**src/rtl/fp_add_pkg.sv**
```systemverilog
// fp_add_pkg: operand classes, flag bit positions and canonical NaN for the pipelined FP adder
package fp_add_pkg;
  typedef enum logic [2:0] {ZERO, NORM, INF, QNAN, SNAN} fp_class_e;
  localparam int FLAG_INEXACT   = 0;
  localparam int FLAG_UNDERFLOW = 1;
  localparam int FLAG_OVERFLOW  = 2;
  localparam int FLAG_INVALID   = 3;
  localparam int MAX_W = 128;
  function automatic logic [MAX_W-1:0] fp_qnan(input int exp_w, input int man_w);
    logic [MAX_W-1:0] v;
    v = '0;
    for (int i = 0; i < exp_w; i++) v[man_w+i] = 1'b1;
    v[man_w-1] = 1'b1;
    return v;
  endfunction
endpackage

```
**src/rtl/fp_add_pipe_lzc.sv**
```systemverilog
// fp_lzc: leading-zero count of a WIDTH-bit vector, WIDTH when all bits are zero
module fp_lzc #(
  parameter int WIDTH = 8,
  localparam int CW = $clog2(WIDTH + 1)
) (
  input  logic [WIDTH-1:0] in_i,
  output logic [CW-1:0]    cnt_o
);
  always_comb begin
    cnt_o = CW'(WIDTH);
    for (int i = 0; i < WIDTH; i++) if (in_i[i]) cnt_o = CW'(WIDTH - 1 - i);
  end
endmodule

```
**src/rtl/fp_add_pipe.sv**
```systemverilog
// fp_add_pipe: 4-stage IEEE-754-style adder, RNE, flush-to-zero, valid/ready with full backpressure
module fp_add_pipe
  import fp_add_pkg::*;
#(
  parameter int EXP_W = 8,
  parameter int MAN_W = 23,
  localparam int W = EXP_W + MAN_W + 1
) (
  input  logic         clk,
  input  logic         reset,
  input  logic         in_valid,
  output logic         in_ready,
  input  logic [W-1:0] in_a,
  input  logic [W-1:0] in_b,
  output logic         out_valid,
  input  logic         out_ready,
  output logic [W-1:0] out_sum,
  output logic [3:0]   out_flags
);
  localparam int MW = MAN_W + 4;
  localparam int SW = MW + 1;
  localparam int LW = $clog2(SW + 1);
  localparam int XW = (EXP_W > LW ? EXP_W : LW) + 2;
  localparam logic [EXP_W-1:0] EMAX = '1;
  localparam logic [W-1:0] CQNAN = W'(fp_qnan(EXP_W, MAN_W));

  typedef struct packed {
    logic             s;
    logic [EXP_W-1:0] e;
    logic [MAN_W:0]   m;
    fp_class_e        c;
  } unp_t;

  typedef struct packed {
    logic         en;
    logic         nv;
    logic [W-1:0] sum;
  } byp_t;

  // Subnormal inputs become signed zeros with an all-zero significand.
  function automatic unp_t unpack(input logic [W-1:0] x);
    unp_t u;
    u.s = x[W-1];
    u.e = x[W-2:MAN_W];
    u.m = {1'b1, x[MAN_W-1:0]};
    u.c = NORM;
    if (u.e == EMAX) u.c = x[MAN_W-1:0] == '0 ? INF : x[MAN_W-1] ? QNAN : SNAN;
    else if (u.e == '0) begin
      u.c = ZERO;
      u.m = '0;
    end
    return u;
  endfunction

  logic adv;
  logic s1_v_q, s2_v_q, s3_v_q;
  unp_t s1_a_q, s1_b_q;
  byp_t bp_d, s2_bp_q, s3_bp_q;
  logic s2_s_q, s2_zs_q, s2_sub_q, s3_s_q, s3_s_d;
  logic [EXP_W-1:0] s2_e_q, s3_e_q;
  logic [MW-1:0] s2_ma_q, s2_mb_q;
  logic [SW-1:0] s3_mag_q, mag_d;
  logic a_nan, b_nan, a_ge, big_s, sml_s;
  logic [EXP_W-1:0] big_e, sml_e, d;
  logic [MAN_W:0] big_m, sml_m;
  logic [MW-1:0] full, al_d, nm;
  logic [LW-1:0] lz;
  logic carry, up, rc, zero, uf, of;
  logic [XW-1:0] ne, re;
  logic [MAN_W+1:0] rm;
  logic [MAN_W-1:0] frac;
  logic [W-1:0] sum_d;
  logic [3:0] flags_d;

  assign adv = !out_valid || out_ready;
  assign in_ready = adv;

  always_comb begin
    a_nan = s1_a_q.c == QNAN || s1_a_q.c == SNAN;
    b_nan = s1_b_q.c == QNAN || s1_b_q.c == SNAN;
    bp_d.nv = s1_a_q.c == SNAN || s1_b_q.c == SNAN
           || (s1_a_q.c == INF && s1_b_q.c == INF && s1_a_q.s != s1_b_q.s);
    bp_d.en = a_nan || b_nan || s1_a_q.c == INF || s1_b_q.c == INF;
    bp_d.sum = (a_nan || b_nan || bp_d.nv) ? CQNAN
             : {s1_a_q.c == INF ? s1_a_q.s : s1_b_q.s, EMAX, {MAN_W{1'b0}}};
    a_ge = {s1_a_q.e, s1_a_q.m} >= {s1_b_q.e, s1_b_q.m};
    big_s = a_ge ? s1_a_q.s : s1_b_q.s;
    big_e = a_ge ? s1_a_q.e : s1_b_q.e;
    big_m = a_ge ? s1_a_q.m : s1_b_q.m;
    sml_s = a_ge ? s1_b_q.s : s1_a_q.s;
    sml_e = a_ge ? s1_b_q.e : s1_a_q.e;
    sml_m = a_ge ? s1_b_q.m : s1_a_q.m;
    d = big_e - sml_e;
    full = {sml_m, 3'b000};
    // Bits shifted out below the round position fold into the sticky LSB.
    al_d = 32'(d) >= MW - 1 ? {{(MW-1){1'b0}}, |sml_m}
         : (full >> d) | {{(MW-1){1'b0}}, |(full << (MW - 32'(d)))};
  end

  always_comb begin
    mag_d = s2_sub_q ? {1'b0, s2_ma_q} - {1'b0, s2_mb_q} : {1'b0, s2_ma_q} + {1'b0, s2_mb_q};
    s3_s_d = mag_d == '0 ? s2_zs_q : s2_s_q;
  end

  fp_lzc #(.WIDTH(SW)) u_lzc (.in_i(s3_mag_q), .cnt_o(lz));

  always_comb begin
    carry = s3_mag_q[SW-1];
    zero = s3_mag_q == '0;
    nm = carry ? {s3_mag_q[SW-1:2], |s3_mag_q[1:0]} : MW'(s3_mag_q << (lz - 1'b1));
    ne = carry ? XW'(s3_e_q) + XW'(1) : XW'(s3_e_q) + XW'(1) - XW'(lz);
    up = nm[2] & (nm[1] | nm[0] | nm[3]);
    rm = {1'b0, nm[MW-1:3]} + (MAN_W+2)'(up);
    rc = rm[MAN_W+1];
    frac = rc ? rm[MAN_W:1] : rm[MAN_W-1:0];
    re = ne + XW'(rc);
    uf = !zero && (ne[XW-1] || ne == '0);
    of = !zero && !uf && re >= XW'(EMAX);
    sum_d = s3_bp_q.en ? s3_bp_q.sum
          : (zero || uf) ? {s3_s_q, {(W-1){1'b0}}}
          : of ? {s3_s_q, EMAX, {MAN_W{1'b0}}}
          : {s3_s_q, re[EXP_W-1:0], frac};
    flags_d = '0;
    flags_d[FLAG_INVALID] = s3_bp_q.en && s3_bp_q.nv;
    flags_d[FLAG_OVERFLOW] = !s3_bp_q.en && of;
    flags_d[FLAG_UNDERFLOW] = !s3_bp_q.en && uf;
    flags_d[FLAG_INEXACT] = !s3_bp_q.en && !zero && (of || uf || |nm[2:0]);
  end

  always_ff @(posedge clk) begin
    if (reset) begin
      s1_v_q <= 1'b0;
      s2_v_q <= 1'b0;
      s3_v_q <= 1'b0;
      out_valid <= 1'b0;
      out_sum <= '0;
      out_flags <= '0;
    end else if (adv) begin
      s1_v_q <= in_valid;
      s2_v_q <= s1_v_q;
      s3_v_q <= s2_v_q;
      out_valid <= s3_v_q;
      out_sum <= sum_d;
      out_flags <= flags_d;
    end
  end

  always_ff @(posedge clk) begin
    if (adv) begin
      s1_a_q <= unpack(in_a);
      s1_b_q <= unpack(in_b);
      s2_bp_q <= bp_d;
      s2_s_q <= big_s;
      s2_zs_q <= big_s & sml_s;
      s2_sub_q <= big_s ^ sml_s;
      s2_e_q <= big_e;
      s2_ma_q <= {big_m, 3'b000};
      s2_mb_q <= al_d;
      s3_bp_q <= s2_bp_q;
      s3_s_q <= s3_s_d;
      s3_e_q <= s2_e_q;
      s3_mag_q <= mag_d;
    end
  end
endmodule

```
**config.mk**
```make
export PLATFORM = asap7
export DESIGN_NAME = fp_add_pipe
export DESIGN_NICKNAME = d
export VERILOG_FILES = /design/src/rtl/fp_add_pkg.sv /design/src/rtl/fp_add_pipe_lzc.sv /design/src/rtl/fp_add_pipe.sv
export SDC_FILE = /design/constraint.sdc
export NUM_CORES = 1
export LEC_CHECK = 0
export ABC_AREA = 1
export ABC_CLOCK_PERIOD_IN_PS = 896
export BUFFER_PORTS_ARGS = -buffer_cell BUFx4_ASAP7_75t_R
export CAP_MARGIN = 20
export CORE_ASPECT_RATIO = 0.8
export CORE_UTILIZATION = 40
export CORNER = TC
export CTS_CLUSTER_DIAMETER = 15
export DETAILED_ROUTE_END_ITERATION = 8
export GPL_TIMING_DRIVEN = 1
export PLACE_DENSITY = 0.54
export SETUP_SLACK_MARGIN = 15.0
export SLEW_MARGIN = 10
export SYNTH_ARGS = -nofsm -noshare
export SYNTH_HDL_FRONTEND = slang
export SYNTH_HIERARCHICAL = 1
export SYNTH_MINIMUM_KEEP_SIZE = 0
export SYNTH_SLANG_ARGS = --single-unit
```
**constraint.sdc**
```tcl
# times in ps, capacitances in fF
create_clock -name clk -period 896 [get_ports clk]
set_input_delay 179.2 -clock clk [delete_from_list [all_inputs] [get_ports clk]]
set_output_delay 179.2 -clock clk [all_outputs]
set_load 2 [all_outputs]
```
### Word-level counts from Yosys, hierarchy flattened

Index checks and enable logic that the tools add are counted.
W data, S select, Z words.

* flip-flop bits (word level): 279
* bits in latches: 0
* bits in writable memories: 0
* bits in read-only memories: 0
* input bits: 68
* output and inout bits: 38
* memories kept: 0

* add/subtract/negate cells: 9
* multipliers: 0
* divide/modulo/power cells: 0
* $lt $le $gt $ge: 3
* equality and inequality tests: 9
* shift operators: 3
* muxes and demuxes: 55
* bitwise operators: 6
* reductions and logical operators: 38

Operators by type and width (count)
* $mux W23: 4
* $mux W27: 3
* $mux W5: 16
* $mux W31: 2
* $logic_not A28 Y1: 2
* $mux W24: 2
* $logic_not A23 Y1: 2
* $ge A32 B32 Y1: 1
* $mux W32: 1
* $mux W4: 8
* $shl A27 B32 Y27: 1
* $mux W3: 10
* $add A27 B27 Y28: 1
* $mux W28: 1
* $shl A28 B5 Y27: 1
* $sub A27 B27 Y28: 1
* $or A27 B1 Y27: 1
* $reduce_or A27 Y1: 1
* $shr A27 B8 Y27: 1
* $add A24 B1 Y25: 1
* $reduce_or A24 Y1: 1
* $eq A8 B8 Y1 const B: 2
* $logic_not A8 Y1: 2
* $mux W8: 2
* other kinds (22): 56

### Longest topological paths before layout

Gate-level depths: netlist of the first run.

* depth after elaboration: 41
* mapped depth: 43
* depth with buffers taken out: 41

### Hierarchy

Netlist of the first run, hierarchy kept.

By module, submodules not included
* fp_add_pipe: instances 1, cells each 2446, area each 272.267 µm², sequential area each 63.860 µm²
* fp_lzc: instances 1, cells each 64, area each 5.613 µm², sequential area each 0.000 µm²

### Worst setup path after synthesis of the first run

OpenSTA, ideal clock, no wires.

* path type: register -> register
* start point: reg s3_mag_q[3]
* end point: reg out_sum[22]
* setup time: 21.4 ps
* arrival: 831.3 ps
* setup slack: 43.3 ps
* stages on the path, launching flop included: 35
* path buffers: 2
* cells stage by stage: DFFHQNx1 INVx1 NOR2x1 OA21x2 OR3x1 AOI21x1 OR3x1 NAND2x1 AOI21x1 OA21x2 OR3x1 AOI211x1 INVx1 NOR2x1 NOR2x2 BUFx6f NAND2x1 OAI21x1 AND2x2 NAND2x2 OAI22x1 NAND2x2 NOR3x2 NAND3x2 NOR3x2 NAND3x2 NOR3x2 NAND3x2 NOR3x2 XOR2x2 NOR2x1 AOI21x1 BUFx4f NAND3x1 AOI21x1

* cells in the longest elaborated chain, start to end: 38
* elaborated cells between the ends (all ways): 49

RTL lines
* start, declared: line fp_add_pipe.sv:62 `logic [SW-1:0] s3_mag_q, mag_d;`
* start signal, assigned: line fp_add_pipe.sv:162 `s3_mag_q <= mag_d;`
* $mux W3 *: line fp_add_pipe_lzc.sv:11 `for (int i = 0; i < WIDTH; i++) if (in_i[i]) cnt_o = CW'(WIDTH - 1 - i);`
* $mux W4 * (8 in series): line fp_add_pipe_lzc.sv:11
* $mux W5 * (16 in series): line fp_add_pipe_lzc.sv:11
* net lz[1]: line fp_add_pipe.sv:67 `logic [LW-1:0] lz;`
* $sub A5 B1 Y5: line fp_add_pipe.sv:110 `nm = carry ? {s3_mag_q[SW-1:2], |s3_mag_q[1:0]} : MW'(s3_mag_q << (lz - 1'b1));`
* $shl A28 B5 Y27: line fp_add_pipe.sv:110
* $mux W27: line fp_add_pipe.sv:110
* $or A1 B1 Y1 (2 in series): line fp_add_pipe.sv:112 `up = nm[2] & (nm[1] | nm[0] | nm[3]);`
* $and A1 B1 Y1: line fp_add_pipe.sv:112
* $add A24 B1 Y25: line fp_add_pipe.sv:113 `rm = {1'b0, nm[MW-1:3]} + (MAN_W+2)'(up);`
* $add A10 B1 Y10: line fp_add_pipe.sv:116 `re = ne + XW'(rc);`
* $ge A10 B8 Y1: line fp_add_pipe.sv:118 `of = !zero && !uf && re >= XW'(EMAX);`
* $logic_and A1 B1 Y1: line fp_add_pipe.sv:118
* $mux W31: line fp_add_pipe.sv:121 `: of ? {s3_s_q, EMAX, {MAN_W{1'b0}}}`
* $mux W31 *: line fp_add_pipe.sv:120 `: (zero || uf) ? {s3_s_q, {(W-1){1'b0}}}`
* $mux W32 *: line fp_add_pipe.sv:119 `sum_d = s3_bp_q.en ? s3_bp_q.sum`
* end signal, assigned: line fp_add_pipe.sv:143 `out_sum <= sum_d;`
* end, declared: line fp_add_pipe.sv:17 `output logic [W-1:0] out_sum,`

The timed path passes the listed nets; every way through them passes the cells marked *.
A chain may end at the register's enable or synchronous reset.

### Worst setup path after layout of the first run

* start point: reg s3_mag_q[1]
* end point: reg out_sum[7]

* cells in the longest elaborated chain, start to end: 40
* elaborated cells between the ends (all ways): 52

RTL lines (line)
* $mux W3 * (3 in series): fp_add_pipe_lzc.sv:11
* $mux W4 * (8 in series): fp_add_pipe_lzc.sv:11
* $mux W5 * (16 in series): fp_add_pipe_lzc.sv:11
* net lz[1]: fp_add_pipe.sv:67
* $sub A5 B1 Y5: fp_add_pipe.sv:110
* $shl A28 B5 Y27: fp_add_pipe.sv:110
* $mux W27: fp_add_pipe.sv:110
* $or A1 B1 Y1 (2 in series): fp_add_pipe.sv:112
* $and A1 B1 Y1: fp_add_pipe.sv:112
* $add A24 B1 Y25: fp_add_pipe.sv:113
* $add A10 B1 Y10: fp_add_pipe.sv:116
* $ge A10 B8 Y1: fp_add_pipe.sv:118
* $logic_and A1 B1 Y1: fp_add_pipe.sv:118
* $mux W31: fp_add_pipe.sv:121
* $mux W31 *: fp_add_pipe.sv:120
* $mux W32 *: fp_add_pipe.sv:119

Marks and branches as above.

==> results of run 1 <==
-- layout make-up --
cell class,instances,area share
Clock buffer,22,0.0173
Timing Repair Buffer,201,0.0698
Clock inverter,3,0.00188
Inverter,376,0.0563
Tap cell,218,0.0210
Sequential cell,219,0.211
Multi-Input combinational cell,1791,0.622
Timing Repair inverter,1,0.000386
-- synth_stat cells (all sizes together) (4+ instances only) --
master / number / area share
AOI22: 11 / 0.0058
OA21: 86 / 0.032
MAJ: 4 / 0.0019
AO221: 5 / 0.0026
OR3: 29 / 0.0091
NAND2: 181 / 0.058
DFFHQN: 219 / 0.23
FA: 6 / 0.0044
OR5: 6 / 0.0025
AND5: 12 / 0.0050
BUF: 124 / 0.036
AOI211: 4 / 0.0025
AO22: 13 / 0.0061
NOR3: 17 / 0.012
AO21: 315 / 0.099
AND3: 34 / 0.011
OAI21: 144 / 0.060
AND4: 12 / 0.0044
INV: 376 / 0.060
OR2: 20 / 0.0063
XOR2: 60 / 0.035
XNOR2: 31 / 0.018
AND2: 126 / 0.040
OAI22: 17 / 0.0089
AO32: 72 / 0.030
NAND3: 41 / 0.025
AOI21: 193 / 0.081
NOR2: 335 / 0.11
OR4: 12 / 0.0044
-- repair_timing --
item,4_1_cts,5_1_grt
setup endpoints to repair,30,32
gates resized for setup,13,38
setup buffers,9,39
cloned,3,3
endpoints found under the hold margin,0,0
pin swaps,7,32
-- registers in the layout, summed over array words and instances (netlist names) --
register / cells
s2_zs_q: 1
s2_mb_q: 27
s3_e_q: 8
s2_bp_q: 4
s1_v_q: 1
s2_e_q: 8
s3_s_q: 1
s3_mag_q: 28
out_flags: 4
s2_sub_q: 1
s3_v_q: 1
s1_b_q: 36
out_valid: 1
out_sum: 32
s3_bp_q: 4
s1_a_q: 36
s2_s_q: 1
s2_v_q: 1
s2_ma_q: 24
-- power by group through the flow --
stage                     combinational [mW]  clock (mW)  sequential (mW)
after detailed placement                1.32           0            0.452
after global placement                  1.32           0            0.451
after global routing                    1.46       0.246            0.447
after floorplan                         1.16           0            0.442
final                                   1.40       0.234            0.443
after CTS                               1.34       0.237            0.443
-- per-layer routing --
metal	share of wire	GRT usage
M2	0.44	0.241
M3	0.48	0.196
M4	0.064	0.0168
M5	0.016	0.0114
M6	0	0
M7	0	0
-- kinds of logic after synthesis --
kind of cell	synth area share
adders and majority gates	0.00630
and+or+nand+nor	0.284
AOI/OAI and AO/OA	0.331
buffers and inverters	0.0960
DFF	0.230
xor gates and xnor gates	0.0526
-- final timing paths --
check / startpoint / end / depth (start not counted)
setup / recovery: s3_mag_q[1]$_DFFE_PP_ / out_sum[7]$_SDFFE_PP0P_ / 34
hold / removal: s2_mb_q[1]$_SDFFCE_PP0P_ / s2_mb_q[1]$_SDFFCE_PP0P_ / 1
setup reg to reg: s3_mag_q[1]$_DFFE_PP_ / out_sum[7]$_SDFFE_PP0P_ / 34
hold reg to reg: s2_mb_q[1]$_SDFFCE_PP0P_ / s2_mb_q[1]$_SDFFCE_PP0P_ / 1
==> metrics, run 1 <==
GRT Total Usage=0.0962; Initial DRT Pass Iterations=4; Cells after Synth=2510; Placed Area=289 sq um; Async SR Flop Fraction=0; largest net degree at the start of global routing=128; CP max stage delay=roughly 58 ps; classification of the worst setup path=reg -> reg; Max-Slew Margin vs Limit=0.228; Critical Path Slowest Stage Cell=DFFHQNx1; M4 wire length=419 microns; Port Buffers=105; Hold-fix buffers, CTS=0; H-tree level count=1; switching power=949 uW; design area=302 sq um; Int Pwr=1.13 mW; Buf+Inv Stages, Crit Path=6; Post-Synthesis Cell Area=278 sq um; commonest non-fill, non-tap cell in the layout=INVx1; root buf cell=BUFx8; Sw Share=0.456; Slew Limit Fails=0; full die area=about 800 sq um; Residual DRC=0; Pwr Total=2.08 mW; total CTS buffers=15; reg2reg setup slack=around 38 ps; fin worst setup slack=38.1 ps; clk slew on worst S/H paths=17 ps; startpoint types=flip-flop; status=finished, final reports clean; Routed M3 length=3180 microns; via count=21200; P per Cell Area=6880 nW/um^2; Fillers=3661; Worst Tran Pin Value=247 ps; post-synth cell types=44; Top FF cell, synth=DFFHQNx1; setup TNS=0 ps; Max-Cap Viols=0; drt first-iter violations=448; sequential share of the synthesized area=0.230; routability cong.=0.573; post-DR vias/cell=7.49; number of global-route vias before repair=19000; placed cell count=between 2000 and 3000; Final HPWL DP=5170 microns; most frequent cells in the layout=INVx1 (352), NOR2x1 (324), AO21x1 (313); core area=691 sq um; Synth Register Bits=approximately 220; area added between synthesis and finish=8.81%; Max Freq=1.17 GHz; Initial Utilization=0.402; period utilization=0.958; Arr. time, crit path=926 ps; Reg power frac=0.213; Leak=between 200 and 250 nW; drt wl/cell=2.32 microns; CTS sink cnt=around 220; worst vdd ir=0.00253 V; Comb pwr share=0.674; Clock Power Share=0.113; Remaining Overflow, GRT=0; CTS tree=built; Syn Area/Cell=about 0.11 sq um; skew final=10.4 ps; IO Pins=between 100 and 150; Final nets=2679; Post-Layout Cell Count=2831; Critical Path RT=964 ps; Tmin final=858 ps; multi-input logic area=around 190 sq um; sequential cell area=approximately 64 sq um; Antenna Violating Nets Remaining=0; row count=a little under 90; global-route wire length before repair=about 10000 microns; fin util=0.437; WL M2=2870 microns; RSZ-0062 raised after global routing=yes; CP top delay family=simple AND/OR/NAND/NOR gates; Setup Viol. Count Final=0; Hold Slack=51.7 ps; Clock Latency Late Sink=89 ps; worst slack at placement=-11.7 ps; Die X=31.5 microns; final hold violation count=0; Die H=25.6 microns; antenna cells=0; most used cell, CP=AOI21x1; worst hold path class=reg -> reg; clock buffer depth=3; Worst setup EP type=flip-flop; Mapped Nets=2584; share of layout cells above drive strength 1=0.234; YS warnings=33; crit-path max FO=5; DRT Wirelength=6570 microns
Note: power is estimated with default switching activity, not from simulation.
==> inputs of run 2 (changes only) <==
Settings changed: ABC_CLOCK_PERIOD_IN_PS 896 to 1106, PLACE_DENSITY 0.54 to default.
Clock period 896 ps to 1106 ps, I/O delays scaled along.
==> run 2 against run 1 <==
Die area did not move. Wire length fell by 6.5%. Setup slack gained 29 ps. Via count is 2.2% lower. Critical endpoint is now out_sum[8]$_SDFFE_PP0P_.
==> metrics, run 2 (same netlist as run 1, synthesis figures left out) <==
Max Used Layer=M5; startpoint types=flip-flop; via count=a little over 20000; Arr. time, crit path=about 1100 ps; Routed M3 length=2960 microns; most used cell, CP=AOI21x1; Worst Tran Pin Value=280 ps; drt wl/cell=between 2 and 2.5 microns; Worst setup EP type=flip-flop; most frequent cells in the layout=INVx1 (362), NOR2x1 (327), AO21x1 (315); Critical Path Slowest Stage Cell=XOR2x2; CTS tree=built; Residual DRC=0; total CTS buffers=15; Pwr Total=between 1.5 and 2 mW; share of layout cells above drive strength 1=0.202; skew final=around 11 ps; M4 wire length=430 microns; Initial DRT Pass Iterations=4; Initial Utilization=0.402; period utilization=0.940; Leak=231 nW; GRT Total Usage=0.0912; number of global-route vias before repair=between 15000 and 20000; post-DR vias/cell=7.54; Max-Cap Viols=0; status=finished, final reports clean; DRT Wirelength=6150 microns; Hold-fix buffers, CTS=0; Antenna Violating Nets Remaining=0; IO Pins=106; post-CTS setup buffers=0; Port Buffers=105; routability cong.=approximately 0.6; core area=roughly 690 sq um; Final HPWL DP=just under 5000 microns; top flop regs=s1_a_q x36, s1_b_q x36, out_sum x32; Fillers=3541; clock buffer depth=3; row count=87; placed cell count=between 2000 and 3000; PostCTS Resize Cnt=0; Tmin final=1039 ps; H-tree level count=1; RSZ-0062 raised after global routing=no; P per Cell Area=5470 nW/um^2; global-route wire length before repair=9710 microns; Die X=about 31 microns; CTS sink cnt=219; Setup Viol. Count Final=0; setup TNS=0 ps; Final nets=2600; Max Freq=slightly below 1 GHz; area added between synthesis and finish=5.41%; WL M2=about 2700 microns; Slew Limit Fails=0; root buf cell=BUFx8; Critical Path RT=1174 ps; crit-path max FO=26; antenna cells=0; Max-Slew Margin vs Limit=0.125; Clock Latency Late Sink=approximately 90 ps; clk slew on worst S/H paths=16 ps; final hold violation count=0; commonest non-fill, non-tap cell in the layout=INVx1; drt first-iter violations=388; Die H=25.6 microns; Remaining Overflow, GRT=0; Hold Slack=52.1 ps; classification of the worst setup path=reg -> reg; largest net degree at the start of global routing=about 190; worst vdd ir=~0.0020 V; Post-Layout Cell Count=about 2800; full die area=approximately 800 sq um; worst hold path class=reg -> reg; CP max stage delay=between 70 and 80 ps
-- run 2: changes by cell type in the layout (fill, tap and decap cells not counted), sizes merged --
cell / change
INV: +3
CKINVDC: -1
BUF: -80
-- run 2: area by class of cell --
type	count	area, sq um	share of cell area
well taps	218	6.36	0.0217
flip-flops and latches	219	63.9	0.218
multi-input cells	1791	187	0.640
inverters	376	16.8	0.0572
clock buffers	20	5.37	0.0183
clock inverters	6	0.583	0.00199
repair buffers	123	12.6	0.0432
-- run 2: worst paths after layout --
| check | from | to | slack (ps) | depth (start not counted) |
|---|---|---|---|---|
| max | s3_mag_q[1]$_DFFE_PP_ | out_sum[8]$_SDFFE_PP0P_ | 67 | 36 |
| min | s2_v_q$_SDFFE_PP0P_ | s3_v_q$_SDFFE_PP0P_ | 52 | 1 |
| max reg2reg | s3_mag_q[1]$_DFFE_PP_ | out_sum[8]$_SDFFE_PP0P_ | 67 | 36 |
| min reg2reg | s2_v_q$_SDFFE_PP0P_ | s3_v_q$_SDFFE_PP0P_ | 52 | 1 |
-- run 2: power breakdown --
part           switching (mW)  internal [mW]  leakage (nW)
clock                  0.0913          0.105          9.04
sequential             0.0516          0.310          49.7
combinational           0.595          0.449           172
-- run 2: per-layer routing --
metal,global-route usage,vias to the layer above
M3,0.184,911
M5,0.0109,0
M2,0.232,11400
M6,0,0
M7,0,-
M4,0.0134,100
M1,-,8347
-- run 2: through the flow --
stage / utilization / setup WS (ps) / cell area [sq um]
2_1_floorplan: - / 253 / 278
3_3_place_gp: 0.415 / 102 / 287
3_5_place_dp: 0.415 / 82.4 / 287
4_1_cts: 0.424 / 81.6 / 293
5_1_grt: 0.424 / 20.6 / 293
6_report: 0.424 / 66.6 / 293
-- run 2: critical path, delay by kind of cell, from the launching register on --
kind,cells,cell delay [ps]
buffers and inverters,4,171
DFF,1,64
AOI/OAI and AO/OA,18,312
xor gates and xnor gates,2,120
and+or+nand+nor,12,323
